File: src/rtl/branch_resolution_unit_pkg.sv
// rtl/branch_resolution_unit_pkg.sv - shared types and constants for the branch resolution unit
//
// Contents:
//   bru_state_t      : resolution FSM state {RUN, FLUSH}
//   inflight_entry_t : one in-flight prediction {pc, taken, target, history}
//   INSN_BYTES       : fall-through increment for a not-taken branch
//   PERF_SAT         : saturation value of the performance counters
//   sat_inc()        : saturating 16-bit increment
package branch_resolution_unit_pkg;

    typedef enum logic [0:0] {
        RUN   = 1'b0,
        FLUSH = 1'b1
    } bru_state_t;

    // Width of the history snapshot held in each entry; the top-level
    // HIST_W may not exceed this (narrower values are zero-extended).
    localparam int ENTRY_HIST_W = 8;

    localparam logic [31:0] INSN_BYTES = 32'd4;
    localparam logic [15:0] PERF_SAT   = 16'hFFFF;

    typedef struct packed {
        logic [31:0]             pc;
        logic                    taken;
        logic [31:0]             target;
        logic [ENTRY_HIST_W-1:0] history;
    } inflight_entry_t;

    function automatic logic [15:0] sat_inc(input logic [15:0] value);
        return (value == PERF_SAT) ? value : value + 16'd1;
    endfunction

endpackage

File: src/rtl/branch_resolution_unit_fifo.sv
// rtl/branch_resolution_unit_fifo.sv - in-order in-flight prediction buffer (branch_inflight_fifo)
//
// Ports:
//   clk, rst      : clock, asynchronous active-high reset
//   push, wdata   : write wdata at the tail (caller guarantees !full or same-cycle pop)
//   pop           : retire the head entry (caller guarantees !empty)
//   clear         : drop every entry; overrides push and pop
//   head          : oldest entry, meaningful while !empty
//   full, empty   : occupancy flags derived from the entry counter
module branch_inflight_fifo #(
    parameter int DEPTH = 4,
    parameter int WIDTH = 8
) (
    input  logic             clk,
    input  logic             rst,
    input  logic             push,
    input  logic             pop,
    input  logic             clear,
    input  logic [WIDTH-1:0] wdata,
    output logic [WIDTH-1:0] head,
    output logic             full,
    output logic             empty
);

    localparam int PTR_W = $clog2(DEPTH);
    localparam int CNT_W = PTR_W + 1;

    logic [WIDTH-1:0] mem [DEPTH];
    logic [PTR_W-1:0] rd_ptr;
    logic [PTR_W-1:0] wr_ptr;
    logic [CNT_W-1:0] count;

    // Pointers wrap naturally because DEPTH is a power of two.
    always_ff @(posedge clk or posedge rst) begin
        if (rst) begin
            rd_ptr <= '0;
            wr_ptr <= '0;
            count  <= '0;
        end else if (clear) begin
            rd_ptr <= '0;
            wr_ptr <= '0;
            count  <= '0;
        end else begin
            if (push) begin
                wr_ptr <= wr_ptr + PTR_W'(1);
            end
            if (pop) begin
                rd_ptr <= rd_ptr + PTR_W'(1);
            end
            case ({push, pop})
                2'b10:   count <= count + CNT_W'(1);
                2'b01:   count <= count - CNT_W'(1);
                default: count <= count;
            endcase
        end
    end

    // Storage needs no reset: an entry is only read after it was written.
    always_ff @(posedge clk) begin
        if (push && !clear) begin
            mem[wr_ptr] <= wdata;
        end
    end

    assign head  = mem[rd_ptr];
    assign full  = (count == CNT_W'(DEPTH));
    assign empty = (count == '0);

endmodule

File: src/rtl/branch_resolution_unit.sv
// rtl/branch_resolution_unit.sv - resolves predicted branches and trains the global-history predictor
//
// Ports:
//   clk, rst                         : clock, asynchronous active-high reset
//   pred_valid/taken/pc/target/history : decode-stage prediction to enqueue
//   resolve_valid, resolve_taken     : mem-stage outcome of the oldest in-flight branch
//   mispredict, redirect_pc          : registered one-cycle redirect request
//   upd_valid, upd_index, upd_taken  : registered one-cycle predictor training write
//   full, empty                      : in-flight queue occupancy
//   perf_branches, perf_mispredicts  : saturating event counters
//   error                            : sticky protocol-violation flag
module branch_resolution_unit
    import branch_resolution_unit_pkg::*;
#(
    parameter int DEPTH        = 4,
    parameter int HIST_W       = ENTRY_HIST_W,
    parameter int FLUSH_CYCLES = 2
) (
    input  logic              clk,
    input  logic              rst,
    input  logic              pred_valid,
    input  logic              pred_taken,
    input  logic [31:0]       pred_pc,
    input  logic [31:0]       pred_target,
    input  logic [HIST_W-1:0] pred_history,
    input  logic              resolve_valid,
    input  logic              resolve_taken,
    output logic              mispredict,
    output logic [31:0]       redirect_pc,
    output logic              upd_valid,
    output logic [HIST_W-1:0] upd_index,
    output logic              upd_taken,
    output logic              full,
    output logic              empty,
    output logic [15:0]       perf_branches,
    output logic [15:0]       perf_mispredicts,
    output logic              error
);

    localparam int FC_W = $clog2(FLUSH_CYCLES + 1);

    bru_state_t      state;
    logic [FC_W-1:0] flush_cnt;
    logic [15:0]     br_cnt;
    logic [15:0]     mis_cnt;

    inflight_entry_t wentry;
    inflight_entry_t head;
    logic            fifo_full;
    logic            fifo_empty;

    logic pop;
    logic mismatch;
    logic push;
    logic err_now;

    assign pop      = resolve_valid & ~fifo_empty;
    assign mismatch = pop & (head.taken != resolve_taken);

    // A mispredicting pop makes any same-cycle push wrong-path, so it is
    // dropped; the clear below wipes the rest of the queue.
    assign push = pred_valid & (state == RUN) & (~fifo_full | pop) & ~mismatch;

    assign err_now = (resolve_valid & fifo_empty) | (pred_valid & fifo_full & ~pop);

    always_comb begin
        wentry         = '0;
        wentry.pc      = pred_pc;
        wentry.taken   = pred_taken;
        wentry.target  = pred_target;
        wentry.history = ENTRY_HIST_W'(pred_history);
    end

    branch_inflight_fifo #(
        .DEPTH (DEPTH),
        .WIDTH ($bits(inflight_entry_t))
    ) u_fifo (
        .clk   (clk),
        .rst   (rst),
        .push  (push),
        .pop   (pop),
        .clear (mismatch),
        .wdata (wentry),
        .head  (head),
        .full  (fifo_full),
        .empty (fifo_empty)
    );

    always_ff @(posedge clk or posedge rst) begin
        if (rst) begin
            state       <= RUN;
            flush_cnt   <= '0;
            mispredict  <= 1'b0;
            redirect_pc <= '0;
            upd_valid   <= 1'b0;
            upd_index   <= '0;
            upd_taken   <= 1'b0;
            br_cnt      <= '0;
            mis_cnt     <= '0;
            error       <= 1'b0;
        end else begin
            mispredict <= mismatch;
            upd_valid  <= pop;
            upd_taken  <= pop & resolve_taken;
            upd_index  <= pop ? head.history[HIST_W-1:0] : '0;

            // Correct path is the direction the branch actually went.
            if (mismatch) begin
                redirect_pc <= resolve_taken ? head.target : head.pc + INSN_BYTES;
            end else begin
                redirect_pc <= '0;
            end

            if (pop) begin
                br_cnt <= sat_inc(br_cnt);
            end
            if (mismatch) begin
                mis_cnt <= sat_inc(mis_cnt);
            end
            if (err_now) begin
                error <= 1'b1;
            end

            case (state)
                RUN: begin
                    if (mismatch) begin
                        state     <= FLUSH;
                        flush_cnt <= FC_W'(FLUSH_CYCLES);
                    end
                end
                FLUSH: begin
                    flush_cnt <= flush_cnt - FC_W'(1);
                    if (flush_cnt == FC_W'(1)) begin
                        state <= RUN;
                    end
                end
                default: begin
                    state     <= RUN;
                    flush_cnt <= '0;
                end
            endcase
        end
    end

    assign full             = fifo_full;
    assign empty            = fifo_empty;
    assign perf_branches    = br_cnt;
    assign perf_mispredicts = mis_cnt;

endmodule

File: config.mk
export PLATFORM = asap7
export DESIGN_NAME = branch_resolution_unit
export DESIGN_NICKNAME = d
export VERILOG_FILES = /design/src/rtl/branch_resolution_unit_pkg.sv /design/src/rtl/branch_resolution_unit_fifo.sv /design/src/rtl/branch_resolution_unit.sv
export SDC_FILE = /design/constraint.sdc
export NUM_CORES = 1
export LEC_CHECK = 0
export ABC_CLOCK_PERIOD_IN_PS = 355
export BUFFER_PORTS_ARGS = -buffer_cell BUFx2_ASAP7_75t_R
export CAP_MARGIN = 20
export CORE_MARGIN = 1
export CORE_UTILIZATION = 40
export CORNER = TC
export CTS_CLUSTER_SIZE = 8
export DETAILED_ROUTE_END_ITERATION = 10
export GPL_TIMING_DRIVEN = 0
export PLACE_DENSITY = 0.67
export SLEW_MARGIN = 20
export SYNTH_ARGS = -nofsm -noshare
export SYNTH_HDL_FRONTEND = slang
export SYNTH_SLANG_ARGS = --single-unit
export TNS_END_PERCENT = 20
File: constraint.sdc
# times in ps, capacitances in fF
create_clock -name clk -period 355 [get_ports clk]
set_input_delay 53.25 -clock clk [delete_from_list [all_inputs] [get_ports clk]]
set_output_delay 53.25 -clock clk [all_outputs]
set_load 5 [all_outputs]
==> metrics list, run 1 <==
- RSZ-0062 raised after global routing: yes
* Leading cell type by number of instances after synthesis: DFFHQNx1
* TritonCTS Sinks: 378
- Post-route fraction of the period consumed by the critical path: 113%
- The count of nets left with antenna violations once routing finished came out at 0.
* Violations in the final reports: setup timing
- The pre-antenna-repair detailed-routing pass consisted of 4 iterations.
- Relative to the synthesized area, the layout overhead comes to 28.8%.
- Count of input and output buffers: 154
- Die outline area: 753 µm²
- Count of standard-cell rows: 93
- PnR worst setup slack: -47.2 ps
* Leading post-synthesis cells by instance count: DFFHQNx1, AO21x1, NOR2x1
- Counting the buffers created by CTS gives 53.
- Measured against its own limit, the worst slew margin works out to 67.1%.
- Inserted Diodes: 0
- Outcome: complete, but fails checks
- Total GRT Usage: 10.9%
- For the finished layout, the period the worst path requires is 402 ps.
- The critical path is of the reg -> reg type.
* M2 routed wirelength after detailed routing: 2580 µm
- From bottom edge to top edge, the die measures 27.4 µm.
- Timing would allow up to 2490 MHz.
* Routability-driven placement congestion ratio: 0.598
- CTS built an H-tree with a depth of 2.
- Counting every instance in the synthesized netlist gives 1,923.
* Initial cell density of the core: 40.6%
- Entering global routing, the biggest net connects 35 pins.
- Peak fanout along the critical path: 7
- TritonCTS built the clock tree.
- The via count of the first global-routing pass was 17,900.
- GRT Residual Overflow: 0
- Number of synthesized register bits: 378
- Fraction of registers with async set/reset: 22.8%
- Cell area reported after detailed placement: 281 µm²
- Between clock sinks in the finished design, the worst skew comes to 11.2 ps.
* Type of the tightest min-delay check: in -> async
* Layout Cells excl Fill: around 2,700
- Number of cells in the design after placement: 2,397
- Area leader, netlist: DFFHQNx1
- Proportion of layout cells with a drive suffix above 1: 41.6%
- Hold Violations, Final: 0
- Sequential cells were found to cover 45.5% of the synthesized design area.
- After detailed routing, the average wire length per cell comes to 2.60 µm.
- Finished Cell Area: 333 µm²
* Static Leakage: 302 nW
- Wire length on M3: 3380 µm
* Worst skew pair latency: 102 ps
- Detailed placement finished with a half-perimeter wire length of 4780 µm.
- Transition at the pin with the smallest max-transition slack: 105 ps
- Final wirelength: 7020 µm
* CORE AREA: 637 µm²
- Clock tree synthesis selected as its root buffer the cell BUFx8.
- The first global-routing pass estimated 10,300 µm of wire.
- Worst endpoint required time: 436 ps
- Routed length on M4: roughly 830 µm
* Yosys top cell area share: 32.9%
- By area the synthesized netlist is led by DFFHQNx1, DFFASRHQNx1, AO21x1.
- Final count of pins violating max slew: 0
* Post-synth cell types: 41
- Detailed-route vias per instance: 7.26
- At the placement stage, the worst setup path has a slack of -90.0 ps.
- Setup violations remaining at the end of the flow were counted as between 300 and 400.
- Cell area after technology mapping: 259 µm²
* PwrDens: 24,200 nW/µm²
* Count of yosys warnings during synthesis: 1
- Clock edge transition at the registers on the reported setup and hold paths: approximately 11 ps
* DRC violations left: 0
- IR analysis of the VDD net gives a maximum drop of 0.00682 V.
- During I/O placement, the number of pins put on the boundary was 156.
- Number of max-cap violations: 0
* CP endpoint kind: flip-flop
- Nets@finish: 2,522
- Maximum count of clock buffers along a single path: 3
- The worst setup path is launched from a flip-flop.
* WP data arrival: 483 ps
- The detailed router placed 19,600 vias in this run.
- Number of violations reported at the end of detailed-routing iteration 0: 484
* End-of-flow core utilization: 52.3%
- For this run, the leading register cell type out of synthesis is DFFHQNx1.
* Average size of a mapped cell: 0.135 µm²
- Die extent in x: 27.4 µm
cell type report:
type | instances | area (µm²)
Sequential cell | 378 | 118
Multi-Input combinational cell | 1219 | 124
Clock buffer | 76 | 17.9
Inverter | 194 | 8.69
Timing Repair Buffer | 384 | 32.8
Buffer | 128 | 20.6
Tie cell | 86 | 3.76
Fill cell | 3075 | 304
Tap cell | 233 | 6.79
Clock inverter | 4 | 1.01
path summary, 6_finish.rpt:
check	startpoint	endpoint	slack (ps)	cells after the start
setup / recovery	u_fifo.rd_ptr[0]	u_fifo.mem[2][48]	-47	11
hold / removal	rst	perf_branches[3]	8	4
max in group asynchronous	rst	upd_index[1]	219	6
hold reg to reg	perf_mispredicts[15]	perf_mispredicts[15]	59	1
min in group clk	pred_valid	error	11	4
setup reg to reg	u_fifo.rd_ptr[0]	u_fifo.mem[2][48]	-47	11
cell families (layout without fill, tap and decap cells):
| group | after synthesis | in the layout | synth area share (%) |
|---|---|---|---|
| buffers and inverters | 325 | 786 | 8.07 |
| xor gates and xnor gates | 32 | 32 | 1.99 |
| DFF | 378 | 378 | 45.5 |
| other | 1 | 86 | 0.0169 |
| and+or+nand+nor | 626 | 626 | 21.8 |
| AOI/OAI and AO/OA | 561 | 561 | 22.6 |
state kept, by name, indices dropped and copies added (netlist names), 2 cells and up:
name,cells
perf_mispredicts,16
u_fifo.wr_ptr,2
u_fifo.count,3
u_fifo.rd_ptr,2
flush_cnt,2
redirect_pc,32
upd_index,8
u_fifo.mem,292
perf_branches,16
cell usage in the layout, fill, tap and decap left out, types with 29 or more instances in the layout:
master,synthesis,layout
DFFHQNx1,292,292
NAND2x1,192,181
OA21x2,102,102
INVx1,189,187
BUFx6f,7,48
DFFASRHQNx1,86,86
AO21x1,273,259
BUFx12f,8,54
TIEHIx1,1,86
OR2x2,30,29
BUFx2,74,348
OAI21x1,31,31
BUFx3,39,61
NOR2x2,0,42
NOR2x1,230,188
OR3x1,42,42
BUFx16f,0,50
AND2x2,53,49
OA211x2,113,113
metrics by stage:
stage / setup TNS [ps] / hold WS, ps / total power [mW]
6_report: -10315 / 8.21 / 8.09
2_1_floorplan: -4739 / 56.4 / 5.39
3_5_place_dp: -21951 / 59.7 / 5.92
4_1_cts: -8177 / 2.49 / 7.95
5_1_grt: -12225 / 4.54 / 8.31
3_3_place_gp: -23361 / 58.6 / 5.88
repair_timing:
item | in CTS | in global routing
setup endpoints to repair | 361 | 360
gates cloned | 15 | 3
pin swaps | 34 | 34
endpoints found under the hold margin | 327 | 0
setup buffers | 35 | 24
resized for setup | 311 | 57
hold buffers | 151 | 0
where the power goes:
part | total (mW) | switching (mW) | internal, mW
Sequential | 2.77 | 0.469 | 2.30
Combinational | 3.71 | 1.71 | 2.00
Clock | 1.61 | 0.572 | 1.04
Total | 8.09 | 2.75 | 5.34
per-layer routing:
metal  global-route usage (%)  part of all wire (%)  vias to the layer above
M1                          -                     -                     7306
M2                       25.6                    37                    10800
M3                       22.1                    48                     1375
M4                       3.06                    12                      183
M5                       2.79                   3.3                        2
M6                          0                     0                        2
M7                          0                 0.028                        -
critical path: stages (launching register included):
cell and delay, ps:
DFFASRHQNx1 70, BUFx3 34, NAND2x1 11, OA211x2 32, OA21x2 23, OR3x1 17
BUFx6f 20, BUFx6f 17, AND4x2 46, BUFx3 38, BUFx4 41, AO21x1 21
(Power assumes the default switching activity.)
==> run 2, diff against run 1 <==
SYNTH_HIERARCHICAL = 1   (was default)
SYNTH_MINIMUM_KEEP_SIZE = 0   (was default)
==> run 2 against run 1 <==
  * The run still ends with setup timing unresolved
  * Critical path type unchanged
  * Final cell count is 2.4% lower
  * Clock skew is 0.25 ps lower
  * First-iteration DRC count is 32% lower
  * Clock-buffer cell count is 5 lower
==> metrics list, run 2 <==
* H-tree lvl count: 2 (unchanged)
- Wire length of the first global-routing pass: 9710 µm (-5.5%)
- The last weighted congestion value of the routability-driven placer came to 0.609 (+1.9%).
- The count of max-cap constraint violations came to 0 (unchanged).
- Flip-flop count of the largest register after layout: 292 (unchanged)
- The total grt overflow came to 0 (unchanged).
- Among all flip-flop cells after synthesis, the most frequent one is DFFHQNx1.
- The yosys synthesis warning count was 33 (+32).
- The number of distinct library cell variants in the gate-level netlist after synthesis was 35 (-15%).
- The final routed DRC violation total is 0 (unchanged).
* Shortest clock period the worst path allows after layout: 489 ps (+86.6 ps)
* Endpoint of the lowest-slack register-to-register path: u_fifo/mem[2][57]
* Peak fanout along the critical path: 10 (+3)
* Die outline area: 767 µm² (+1.9%)
- The share of synthesized flip-flops with an asynchronous set or reset is 22.8% (unchanged).
- Number of nets still failing antenna checks after routing: 0 (unchanged)
- The largest registers in the layout are u_fifo/mem: 292 flops, redirect_pc: 32 flops.
- The TritonCTS buffer count is 53 (unchanged).
- Leading cell types in the layout, fill and taps excluded: BUFx2, DFFHQNx1, NOR2x1
* Largest family of logic cells by synthesized area: compound AO/OA/AOI/OAI gates
- The initial core utilization came to 40.6% (-0.060 points).
- The number of I/O port buffers was 155 (+0.65%).
- PnR worst setup slack: -134 ps (-86.6 ps)
- Vias after detailed routing: 18,700 (-4.4%)
* TritonCTS clock tree: built
* Simple-Gate Fraction of Synth Area: 19.7% (-2.1 points)
- The checks that failed: setup timing.
- CP endpoint kind: flip-flop
* Total I/O pin count: 156 (unchanged)
* Crit-path slowest cell: DFFASRHQNx1
- The path class of the tightest hold or removal check is in -> async.
* Transition at the pin with the smallest max-transition slack: 76.7 ps (-28.4 ps)
* Nets@finish: 2,461 (-2.4%)
- Most common cell after layout, fill and taps aside: BUFx2
- Cell area reported after detailed placement: 288 µm² (+2.4%)
- The initial DRC count is 329 (-32%).
- Counting stages on the worst path, the most repeated cell is BUFx6f.
- The minimum hold slack was 4.96 ps (-3.26 ps).
- The deepest clock path buffer count is 3 (unchanged).
- The peak per-stage delay on the critical path came to 59 ps (-11 ps).
- The period utilization came to 138% (+24 points).
- Area leader, netlist: DFFHQNx1
- Worst endpoint required time: 442 ps (+6 ps)
- The flop and latch count out of synthesis is 378 (unchanged).
- Setup WS pre-CTS: -201 ps (-111 ps)
* Number of cells in the design after placement: 2,381 (-0.67%)
- The area growth from synthesis to layout is 22.7%.
- Average size of a mapped cell: 0.139 µm² (+3.0%)
* Static Leakage: 293 nW (-3.1%)
* Inserted Diodes: 0 (unchanged)
* Maximum number of pins on one net before global-route repair: 33 (-5.7%)
* Compound-Gate Fraction of Synth Area: 23.2% (+0.60 points)
- Die extent in x: 27.7 µm (+0.92%)
* Fmax: 2050 MHz (-18%)
- The half-perimeter wire length after placement is 4520 µm (-5.4%).
* Detailed-route vias per instance: 7.11 (-2.1%)
- The critical path is of the reg -> reg type.
- Setup repair after global routing could not meet its margin everywhere.
- The area share of fa/ha/maj cells after synthesis was 0% (unchanged).
- Worst skew pair latency: 100 ps (-2 ps)
* Leading cell type by number of instances after synthesis: NOR2x1
- The final total negative setup slack is -39,864 ps (-29,548 ps).
- CORE AREA: 651 µm² (+2.2%)
- The number of buffers and inverters on the critical path was 8 (+3).
* PwrDens: 24,900 nW/µm² (+2.8%)
* Count of TritonRoute iterations in the first routing pass: 4 (unchanged)
- Clock tree synthesis selected as its root buffer the cell BUFx8.
- In this design, the largest share of critical-path delay is due to buffers and inverters.
- STA classifies the critical path startpoint as a flip-flop.
- Clock edge transition at the registers on the reported setup and hold paths: 11 ps (about the same)
* Crit path depth: 16 (+5)
* Cell area after technology mapping: 264 µm² (+2.0%)
- The global routing usage summed across all routing layers is 10.0% (-0.92 points).
- In this run the critical register-to-register path is launched from u_fifo/rd_ptr[0].
- The filler-free cell count of the finished design is 2,637 (-2.4%).
* Final wirelength: 6510 µm (-7.3%)
- The share of the synthesized area in the top cell type came to 32.2% (-0.64 points).
- The depth of the worst register-to-register path came to 16 (+5).
* Top register by number of flip-flops: u_fifo/mem
- Ordered list of cells on the worst path: BUFx6f -> BUFx12f -> CKINVDCx8 -> BUFx12f -> OAI21x1 -> AO21x2 -> XOR2x2 -> NAND3x1 -> BUFx6f -> AND4x1 -> BUFx6f -> AND4x2 -> BUFx6f -> BUFx12f -> NOR2x1 -> AO21x2
- Per-cell routed wire length: 2.47 µm (-5.0%)
- After synthesis, the most frequently instantiated cells are NOR2x1, DFFHQNx1, AO21x2.
* Count of mapped cells out of synthesis: 1,904 (-0.99%)
- The number of hold violations in the final report came to 0 (unchanged).
* Finished Cell Area: 324 µm² (-2.8%)
- The vertical die dimension was 27.7 µm (+0.92%).
* Count of standard-cell rows: 94 (+1.1%)
* Via count of the first global-routing pass: 17,500 (-2.1%)
- Final count of pins violating max slew: 0 (unchanged)
- Proportion of layout cells with a drive suffix above 1: 46.9% (+5.3 points)
- Reg-to-reg slack, setup: -134 ps (-87 ps)
- The run finished, with violations left.
- The post-synthesis share of cell area spent on xor and xnor gates is 3.10% (+1.1 points).
* Worst vdd ir: 0.00645 V (-5.5%)
- The number of endpoints failing setup at the final stage was 350 (+0.86%).
- The sequential fraction of the synthesis area came to 44.6% (-0.89 points).
- The sink count of the clock tree is 378 (unchanged).
- The worst slew margin relative to its limit is 76.0% (+8.9 points).
* Most area-consuming cells after synthesis: DFFHQNx1, DFFASRHQNx1, NOR2x1
* Worst Clk Skew: 11.0 ps (-0.252 ps)
* WP data arrival: 575 ps (+92 ps)
## run 2: cell families after synthesis
kind of cell              count (synthesis)
DFF                                     378
and+or+nand+nor                         580
buffers and inverters                   298
other                                     2
AOI/OAI and AO/OA                       595
xor gates and xnor gates                 51
## run 2: per-layer routing
layer | wire, µm | vias to the layer above | track usage (%) | share of wire (%)
M2 | 2500 | 10300 | 23.1 | 38
M3 | 3250 | 1088 | 21.0 | 50
M7 | 0 | - | 0 | 0
M5 | 203 | 0 | 2.22 | 3.1
M6 | 0 | 0 | 0 | 0
M1 | - | 7139 | - | -
M4 | 551 | 192 | 2.39 | 8.5
## run 2: final cells by class
type                    count  area (µm²)
fillers                  3233         327
multi-input cells        1226         124
flip-flops and latches    378         118
repair buffers            340        26.5
plain buffers             128        19.5
clock buffers              71        18.1
inverters                 170        7.89
well taps                 236        6.88
tie cells                  86        3.76
clock inverters             2       0.248
## run 2: repair_timing
action | CTS | global route
hold endpoints to repair | 319 | 15
gates resized for setup | 97 | 15
setup buffers | 19 | 2
pin swaps | 46 | 20
setup endpoints to repair | 354 | 350
hold buffers | 151 | 7
cloned | 4 | 0
## run 2: worst max-delay path by stage
stage,start,endpoint,slack (ps)
4_1_cts,u_fifo/rd_ptr[0],u_fifo/mem[2][52],-132
3_5_place_dp,u_fifo/rd_ptr[1],u_fifo/mem[3][43],-201
5_1_grt,u_fifo/rd_ptr[0],u_fifo/mem[2][23],-142
6_report,u_fifo/rd_ptr[0],u_fifo/mem[2][57],-134
2_1_floorplan,u_fifo/rd_ptr[0],u_fifo/mem[0][0],-99
3_3_place_gp,u_fifo/rd_ptr[1],u_fifo/mem[3][59],-197
## run 2: stage by stage
| stage | util, % | total power [mW] |
|---|---|---|
| floorplan | - | 5.71 |
| global placement | 44.2 | 6.25 |
| detailed placement | 44.3 | 6.29 |
| CTS | 49.6 | 8.05 |
| global route | 49.8 | 8.31 |
| finish | 49.8 | 8.08 |
## run 2: worst register-to-register path: cells and delay by family (launching register included)
kind / cells / stage delay (ps)
buf+inv: 8 / 199
simple gates: 4 / 116
compound gates: 3 / 70
flops: 1 / 59
xor+xnor: 1 / 33
## run 2: power by group
| part | internal, mW | switching [mW] |
|---|---|---|
| Combinational | 1.97 | 1.72 |
| Clock | 1.05 | 0.550 |
| Sequential | 2.32 | 0.476 |
| Total | 5.34 | 2.74 |
==> run 3, diff against run 2 <==
CORE_ASPECT_RATIO = 1.5   (was default)
SLEW_MARGIN = 40   (was 20)
==> run 3 against run 2 <==
  * The run still ends with setup timing unresolved
  * Sequential power is essentially flat
  * Final cell count is essentially flat
  * Register-to-register slack lost 7 ps
  * Largest cell class unchanged
  * Largest power group unchanged
==> metrics list, run 3 (synthesized netlist as in run 2, its figures left out) <==
- Outcome: complete, but fails checks
- Violations in the final reports: setup timing
- The half-perimeter wire length after placement was 4650 µm (+2.8%).
- Transition at the pin with the smallest max-transition slack: 74.5 ps (-2.27 ps)
- The final routed DRC violation total came to 0 (unchanged).
* Leading cell types in the layout, fill and taps excluded: BUFx2, DFFHQNx1, NOR2x1
- The filler-free cell count of the finished design came to 2,638 (+0.038%).
- Worst Clk Skew: 12.1 ps (+1.10 ps)
- Die extent in x: 23.0 µm (-17%)
- Fillcell total: 3,192 (-1.3%)
* Detailed-route vias per instance: 7.01 (-1.4%)
* Top flop regs: u_fifo/mem: 292 flops, redirect_pc: 32 flops
- The vertical die dimension came to 33.5 µm (+21%).
- The cell total after placement came to 2,377 (-0.17%).
- CORE AREA: 656 µm² (+0.80%)
- The share of post-route cells with drive strength above 1 came to 46.8% (-0.097 points).
* Logic gate share of total power: 45.8% (about the same)
* Number of nets still failing antenna checks after routing: 0 (unchanged)
- The TritonCTS buffer count came to 53 (unchanged).
- Nets@finish: 2,464 (+0.12%)
- Sequential Power Share: 34.5% (about the same)
- The maximum fanout along the worst path is 7 (-3).
- Via count of the first global-routing pass: 17,600 (+0.56%)
- The number of I/O pins is 156 (unchanged).
* Shortest clock period the worst path allows after layout: 496 ps (+6.72 ps)
- H-tree lvl count: 2 (unchanged)
- Wire length of the first global-routing pass: 9870 µm (+1.6%)
* Maximum count of clock buffers along a single path: 3 (unchanged)
- Counting flops per register, the top entry is u_fifo/mem.
- NetSw: 2.76 mW (+0.54%)
- The insertion delay to the later sink of the worst-skew pair is 101 ps (about the same).
- Nature of the critical path startpoint: flip-flop
- The maximum number of pins on one net before global-route repair was 39 (+18%).
* Vias after detailed routing: 18,500 (-1.4%)
* Number of violations reported at the end of detailed-routing iteration 0: 370 (+12%)
- RSZ-0062 raised after global routing: yes
- Ordered list of cells on the worst path: BUFx6f -> BUFx12f -> BUFx12f -> NAND2x2 -> OA211x2 -> AO21x2 -> XOR2x2 -> NAND3x1 -> BUFx6f -> AND4x1 -> BUFx6f -> AND4x2 -> BUFx12f -> BUFx12f -> BUFx12f -> AO21x2
* Worst vdd ir: 0.00910 V (+41%)
- The number of iterations in the first detailed-routing pass is 5 (+1).
- Post-route fraction of the period consumed by the critical path: 140% (+1.9 points)
* Layout-stage area growth over the synthesis result: 22.9%
* CP max stage delay: 57 ps (-2 ps)
* Clock share of power: 19.7% (about the same)
- Type of the tightest min-delay check: in -> reg
- Die outline area: 769 µm² (+0.28%)
- The aggregate routed wire length is 6570 µm (+1.0%).
* Fraction of power spent switching nets: 34.1% (+0.23 points)
* TritonCTS Sinks: 378 (unchanged)
- The worst setup path is of the reg -> reg kind.
- PnR worst setup slack: -141 ps (-6.72 ps)
- Count of standard-cell rows: 116 (+23%)
- Static Leakage: 294 nW (+0.47%)
* Count of input and output buffers: 155 (unchanged)
- The count of max-cap constraint violations came to 0 (unchanged).
- The worst slew margin relative to its limit is 76.7% (+0.71 points).
- The last weighted congestion value of the routability-driven placer is 0.608 (-0.11%).
- GRT Residual Overflow: 0 (unchanged)
- Inserted Diodes: 0 (unchanged)
- Worst endpoint required time: 435 ps (-6 ps)
* Total GRT Usage: 10.1% (+0.12 points)
* TritonCTS clock tree: built
- The total placed instance area came to 288 µm² (about the same).
* Most common cell after layout, fill and taps aside: BUFx2
- The peak clock frequency supported by timing came to 2020 MHz (-1.4%).
- Initial cell density of the core: 40.2% (-0.32 points)
- WP data arrival: 576 ps (about the same)
- Hold Violations, Final: 0 (unchanged)
* Final count of pins violating max slew: 0 (unchanged)
* Internal Pwr Total: 5.31 mW (-0.48%)
* PwrDens: 24,900 nW/µm² (-0.29%)
* Flip-flop count of the largest register after layout: 292 (unchanged)
- The post-layout instance area came to 325 µm² (+0.15%).
* Clock root buffer: BUFx8
* CP endpoint kind: flip-flop
- Crit-path slowest cell: DFFASRHQNx1
* Final setup vio count: 345 (-1.4%)
* Most frequent cell on the critical path: BUFx12f
- Clock edge transition at the registers on the reported setup and hold paths: 11 ps (about the same)
- Per-cell routed wire length: 2.49 µm (+0.99%)
-- run 3: worst max-delay path: cells and delay by family, from the launching register on --
family / cells / cell delay, ps
AO/OA/AOI/OAI: 3 / 86
XOR/XNOR: 1 / 33
buffers and inverters: 8 / 176
flip-flops: 1 / 57
AND/OR/NAND/NOR: 4 / 104
-- run 3: power groups by stage --
stage          clock network (mW)  logic, mW  registers (mW)
6_report                     1.59       3.69            2.79
5_1_grt                      1.65       3.83            2.82
4_1_cts                      1.60       3.66            2.78
3_5_place_dp                    0       3.48            2.81
3_3_place_gp                    0       3.45            2.80
2_1_floorplan                   0       2.96            2.75
-- run 3: path summary, 6_finish.rpt --
| path | startpoint | depth (start not counted) | slack, ps | endpoint |
|---|---|---|---|---|
| max in group asynchronous | rst | 5 | 300 | perf_mispredicts[3] |
| worst min-delay path | pred_target[29] | 3 | 6 | u_fifo/mem[1][37] |
| worst min register to register | perf_branches[15] | 1 | 60 | perf_branches[15] |
| worst max-delay path | u_fifo/rd_ptr[0] | 16 | -141 | u_fifo/mem[0][29] |
| min in group asynchronous | rst | 4 | 8 | u_fifo/rd_ptr[0] |
| worst max register to register | u_fifo/rd_ptr[0] | 16 | -141 | u_fifo/mem[0][29] |
-- run 3: layout make-up --
cell class,count,area (µm²),share of cell area [%]
flip-flops and latches,378,118,36.3
clock buffers,71,17.6,5.42
tie cells,86,3.76,1.16
well taps,232,6.77,2.08
repair buffers,343,26.6,8.20
plain buffers,128,20.0,6.18
multi-input cells,1226,123,38.0
inverters,170,7.77,2.39
clock inverters,4,1.01,0.310
-- run 3: repair_timing --
| action | 4_1_cts | 5_1_grt |
|---|---|---|
| setup buffers | 15 | 1 |
| pin swaps | 39 | 43 |
| gates cloned | 8 | 1 |
| endpoints found under the setup margin | 353 | 347 |
| endpoints found under the hold margin | 368 | 8 |
| hold buffers | 158 | 4 |
| gates resized for setup | 93 | 23 |
-- run 3: per-stage QoR --
step / total power [mW] / setup TNS (ps) / hold WS (ps) / worst slack, ps / utilization [%]
after floorplan: 5.71 / -28618 / 46.8 / -99.3 / -
after global placement: 6.25 / -59179 / 59.4 / -194 / 43.8
after detailed placement: 6.29 / -59900 / 59.3 / -195 / 43.9
after CTS: 8.05 / -40347 / 0.178 / -136 / 49.3
after global routing: 8.30 / -44012 / 0.518 / -147 / 49.5
final: 8.07 / -41399 / 6.16 / -141 / 49.5
-- run 3: metal layers --
metal / global-route usage (%) / share of wire, % / up-vias / wire length (µm)
M7: 0 / 0 / - / 0
M1: - / - / 7148 / -
M3: 23.3 / 54 / 960 / 3570
M2: 21.2 / 35 / 10200 / 2290
M5: 2.36 / 3.1 / 2 / 203
M6: 0 / 0 / 0 / 0
M4: 2.02 / 7.8 / 171 / 513
